## src/rtl/md5_block_engine.sv

```systemverilog
// MD5 compression engine: 64 steps on one 512-bit block, UNROLL steps per clock, with chaining.
// Define MD5_FEEDFORWARD_EN to add the saved IV into the result (true MD5 chaining value).
module md5_block_engine #(
  parameter int unsigned UNROLL = 1
) (
  input  logic         clk,
  input  logic         reset,
  input  logic         start,
  output logic         ready,
  input  logic         chain,
  input  logic [511:0] msg,
  input  logic [31:0]  a_in,
  input  logic [31:0]  b_in,
  input  logic [31:0]  c_in,
  input  logic [31:0]  d_in,
  output logic         valid,
  input  logic         out_ready,
  output logic [31:0]  a_out,
  output logic [31:0]  b_out,
  output logic [31:0]  c_out,
  output logic [31:0]  d_out,
  output logic         busy
);

  if (UNROLL != 1 && UNROLL != 2 && UNROLL != 4) begin : g_bad_unroll
    $error("md5_block_engine: UNROLL must be 1, 2 or 4");
  end

  localparam logic [1:0] IDLE  = 2'd0;
  localparam logic [1:0] RUN   = 2'd1;
  localparam logic [1:0] FINAL = 2'd2;
  localparam logic [1:0] DONE  = 2'd3;

  localparam logic [31:0] K_TAB [64] = '{
    32'hd76aa478, 32'he8c7b756, 32'h242070db, 32'hc1bdceee, 32'hf57c0faf, 32'h4787c62a, 32'ha8304613, 32'hfd469501,
    32'h698098d8, 32'h8b44f7af, 32'hffff5bb1, 32'h895cd7be, 32'h6b901122, 32'hfd987193, 32'ha679438e, 32'h49b40821,
    32'hf61e2562, 32'hc040b340, 32'h265e5a51, 32'he9b6c7aa, 32'hd62f105d, 32'h02441453, 32'hd8a1e681, 32'he7d3fbc8,
    32'h21e1cde6, 32'hc33707d6, 32'hf4d50d87, 32'h455a14ed, 32'ha9e3e905, 32'hfcefa3f8, 32'h676f02d9, 32'h8d2a4c8a,
    32'hfffa3942, 32'h8771f681, 32'h6d9d6122, 32'hfde5380c, 32'ha4beea44, 32'h4bdecfa9, 32'hf6bb4b60, 32'hbebfbc70,
    32'h289b7ec6, 32'heaa127fa, 32'hd4ef3085, 32'h04881d05, 32'hd9d4d039, 32'he6db99e5, 32'h1fa27cf8, 32'hc4ac5665,
    32'hf4292244, 32'h432aff97, 32'hab9423a7, 32'hfc93a039, 32'h655b59c3, 32'h8f0ccc92, 32'hffeff47d, 32'h85845dd1,
    32'h6fa87e4f, 32'hfe2ce6e0, 32'ha3014314, 32'h4e0811a1, 32'hf7537e82, 32'hbd3af235, 32'h2ad7d2bb, 32'heb86d391
  };

  // Shift amount depends only on the round and step mod 4
  localparam logic [4:0] S_TAB [16] = '{
    5'd7, 5'd12, 5'd17, 5'd22, 5'd5, 5'd9, 5'd14, 5'd20,
    5'd4, 5'd11, 5'd16, 5'd23, 5'd6, 5'd10, 5'd15, 5'd21
  };

  function automatic logic [31:0] rotl(input logic [31:0] x, input logic [4:0] s);
    logic [63:0] t;
    t = {x, x} << s;
    return t[63:32];
  endfunction

  logic [1:0]   state;
  logic [5:0]   cnt;
  logic [511:0] blk;
  logic [31:0]  ra, rb, rc, rd;
  logic [31:0]  ia, ib, ic, id;
  logic [31:0]  na, nb, nc, nd;
  logic [31:0]  f, t;
  logic [5:0]   idx;
  logic [3:0]   g, lo;
`ifdef MD5_FEEDFORWARD_EN
  logic [31:0]  s0, s1, s2, s3;
`endif

  assign ia = chain ? a_out : a_in;
  assign ib = chain ? b_out : b_in;
  assign ic = chain ? c_out : c_in;
  assign id = chain ? d_out : d_in;

  assign ready = (state == IDLE);
  assign valid = (state == DONE);
  assign busy  = (state == RUN) || (state == FINAL);

  always_comb begin
    na  = ra;
    nb  = rb;
    nc  = rc;
    nd  = rd;
    f   = '0;
    t   = '0;
    idx = '0;
    g   = '0;
    lo  = '0;
    for (int unsigned u = 0; u < UNROLL; u++) begin
      idx = cnt + 6'(u);
      lo  = idx[3:0];
      case (idx[5:4])
        2'd0:    begin f = (nb & nc) | (~nb & nd); g = lo;                end
        2'd1:    begin f = (nd & nb) | (~nd & nc); g = lo * 4'd5 + 4'd1;  end
        2'd2:    begin f = nb ^ nc ^ nd;           g = lo * 4'd3 + 4'd5;  end
        default: begin f = nc ^ (nb | ~nd);        g = lo * 4'd7;         end
      endcase
      t  = na + f + K_TAB[idx] + blk[{g, 5'd0} +: 32];
      t  = nb + rotl(t, S_TAB[{idx[5:4], idx[1:0]}]);
      na = nd;
      nd = nc;
      nc = nb;
      nb = t;
    end
  end

  always_ff @(posedge clk) begin
    if (reset) begin
      state <= IDLE;
      cnt   <= '0;
      a_out <= '0;
      b_out <= '0;
      c_out <= '0;
      d_out <= '0;
    end else begin
      case (state)
        IDLE: begin
          if (start) begin
            blk   <= msg;
            ra    <= ia;
            rb    <= ib;
            rc    <= ic;
            rd    <= id;
`ifdef MD5_FEEDFORWARD_EN
            s0    <= ia;
            s1    <= ib;
            s2    <= ic;
            s3    <= id;
`endif
            cnt   <= '0;
            state <= RUN;
          end
        end
        RUN: begin
          ra  <= na;
          rb  <= nb;
          rc  <= nc;
          rd  <= nd;
          cnt <= cnt + 6'(UNROLL);
          if (cnt == 6'(64 - UNROLL)) state <= FINAL;
        end
        FINAL: begin
`ifdef MD5_FEEDFORWARD_EN
          a_out <= s0 + ra;
          b_out <= s1 + rb;
          c_out <= s2 + rc;
          d_out <= s3 + rd;
`else
          a_out <= ra;
          b_out <= rb;
          c_out <= rc;
          d_out <= rd;
`endif
          state <= DONE;
        end
        default: begin
          if (out_ready) state <= IDLE;
        end
      endcase
    end
  end

endmodule

```

## config.mk

```make
export PLATFORM = asap7
export DESIGN_NAME = md5_block_engine
export DESIGN_NICKNAME = d
export VERILOG_FILES = /design/src/rtl/md5_block_engine.sv
export SDC_FILE = /design/constraint.sdc
export NUM_CORES = 2
export LEC_CHECK = 0
export BUFFER_PORTS_ARGS = -buffer_cell BUFx2_ASAP7_75t_R
export CORE_ASPECT_RATIO = 1.25
export CORE_MARGIN = 1.2
export CORE_UTILIZATION = 64
export CORNER = TC
export DETAILED_ROUTE_END_ITERATION = 7
export GPL_TIMING_DRIVEN = 0
export HOLD_SLACK_MARGIN = 10.0
export PLACE_DENSITY = 0.9
export SYNTH_ARGS = -nofsm -noshare
export SYNTH_HDL_FRONTEND = slang
export SYNTH_SLANG_ARGS = --single-unit
```

## constraint.sdc

```tcl
# times in ps, capacitances in fF
create_clock -name clk -period 2450 [get_ports clk]
set_input_delay 490 -clock clk [delete_from_list [all_inputs] [get_ports clk]]
set_output_delay 490 -clock clk [all_outputs]
set_load 1 [all_outputs]
```

==> results.ini <==
[place]
gp_congestion=0.788
dp_hpwl_um=23600
place_area_um2=849
port_buffers=774

[clocking]
clk_latency_ps=115
cts_tree=done
clockRootBuffer=BUFx8
holdBufCountCts=0
cts_htree_levels=2
cts_max_path_buffers=3
path_clk_slew_ps=19
clock-sinks=776
cts_setup_buffers=0
post_cts_resized=0
numCtsBuffers=39

[floorplanning]
die_w_um=33.7
die_area_um2=1400
rows=144
coreArea_um2=1210
start_util_pct=64.4
design.portCount=776
die_height_um=41.5

[layout]
finish.net_count=8060
finalInstanceArea_um2=867
layout_commonest_cell=BUFx2
final_layout_size_suffix_gt1_share_pct=40.5
area_delta_synth_final_pct=10.9
layout_common_cells=BUFx2 (1313), AO21x1 (1123), DFFHQNx1 (776)
diodes=0

[timing]
setup-tns-final_ps=0
max_slew_margin_pct=38.6
grt_setup_unrepaired=false
max_freq_mhz=635
hold_ws_ps=65.8
final_hold_viol_count=0
setup_viol=0
final.period_utilization_pct=64.3
slew_viol_final=0
worstMarginPinSlew_ps=196
fin_crit_ps=1575
finalClockSkew_ps=18.5

[global_route]
track_usage_pct=23.2
grt_pass1_wl_um=39200
grt_pass1_vias=62745
m4_usage_pct=9.75
grt_max_degree=27
busiest_layer=M3
m3_usage_pct=46.3
grtUsagem2_pct=42.9
grt-ovfl-total=0

[drt]
wl_m3_um=13000
drt_wl_total_um=28600
wl_m4_um=5340
wl_m2_um=6900
viasPerCell=9.31
firstDrtPassIters=6
wl_per_cell_um=3.69
vias=72125
ant_nets=0
drt_iter0_markers=2275
drc=0

[logic_synthesis]
async_flop_share_pct=0
yosysSeqAreaShare_pct=28.9
synthCells=6538
ys.flop_type=DFFHQNx1
syn_nets=7245
yosysWarnings=1
ys_ff_latch=776
synthDistinctLibCells=49
avgSynthCellArea_um2=0.120
synth_area_um2=782

[critical_path]
critical_path.max_fanout=10
crit_required_ps=2552
critPathBufInv=9
worstSetupStartpointType=flop
critical_path.top_delay_family=compound AO/OA/AOI/OAI gates
cp_slowest_cell=FAx1
critPathMostFrequentCell=BUFx2
path_class=flop to flop
worstPathArrival_ps=1677
cpPeakStageDelay_ps=160
cp-end-kind=flop

[outcome]
status=finished clean

[job]
maxCapViolCount=0

[hold_path]
hold_class=flop to flop

-- path summary, 6_finish.rpt --
path | cells past startpoint | endpoint | slack (ps) | from
worst max-delay path | 36 | nc[30] | 875 | cnt[4]
worst min-delay path | 2 | blk[223] | 66 | blk[223]
worst max register to register | 36 | nc[30] | 875 | cnt[4]
worst min register to register | 2 | blk[223] | 66 | blk[223]
-- tightest hold or removal path, cell delays in order, from the launching register on --
cell	delay, ps
DFFHQNx1	49
INVx1	10
AO21x1	21
-- state kept, by name, indices dropped and copies added, names as in the netlist --
register,count
b_out,32
a_out,32
d_out,32
blk,512
state,2
nc,32
nd,32
na,32
ra,32
c_out,32
cnt,6
-- kinds of logic (layout without fill, tap and decap cells) --
kind of cell | count (synthesis) | in the layout | synth area share [%]
DFF | 776 | 776 | 28.9
xor gates and xnor gates | 152 | 152 | 3.12
and+or+nand+nor | 2214 | 2214 | 25.3
AOI/OAI and AO/OA | 2359 | 2359 | 33.0
buffers and inverters | 935 | 1781 | 7.37
adders and majority gates | 102 | 102 | 2.29
-- stage by stage --
step                worst slack (ps)  instances  util [%]
CTS                              927       7745      71.5
global placement                 953       7673      69.9
floorplan                       1135       6538         -
finish                           875       7745      71.5
global route                     871       7745      71.5
detailed placement               932       7673      69.9
-- metal layers --
metal,vias to the layer above,part of all wire (%)
M1,24429,-
M2,36319,24
M3,9130,45
M4,1955,19
M5,222,10
M6,70,0.63
M7,-,0.96
-- synthesized netlist by cell type, types with 57 or more instances --
cell type	n	area share, %
AND2x2	544	6.1
AND3x1	170	1.9
AO21x1	1123	13
AOI211x1	111	2.5
OA211x2	480	7.2
OR2x2	78	0.87
OAI21x1	101	1.5
OA21x2	207	2.7
AO32x1	57	0.85
AO221x1	70	1.3
DFFHQNx1	776	29
BUFx2	536	5.0
INVx1	381	2.1
XNOR2x2	114	2.3
NAND2x1	328	3.7
FAx1	62	1.6
OR3x1	387	4.3
NOR2x1	581	6.5
AOI21x1	66	0.98
-- final cells by class --
type	count	area [µm²]
Clock buffer	62	15.9
Timing Repair Buffer	774	56.4
Clock inverter	10	2.54
Tap cell	361	10.5
Buffer	549	40.6
Multi-Input combinational cell	4827	498
Fill cell	6001	346
Sequential cell	776	226
Inverter	386	17.0
Power is not shown: default switching activity piles up to over one toggle a cycle in this logic, so the estimate is an artifact.
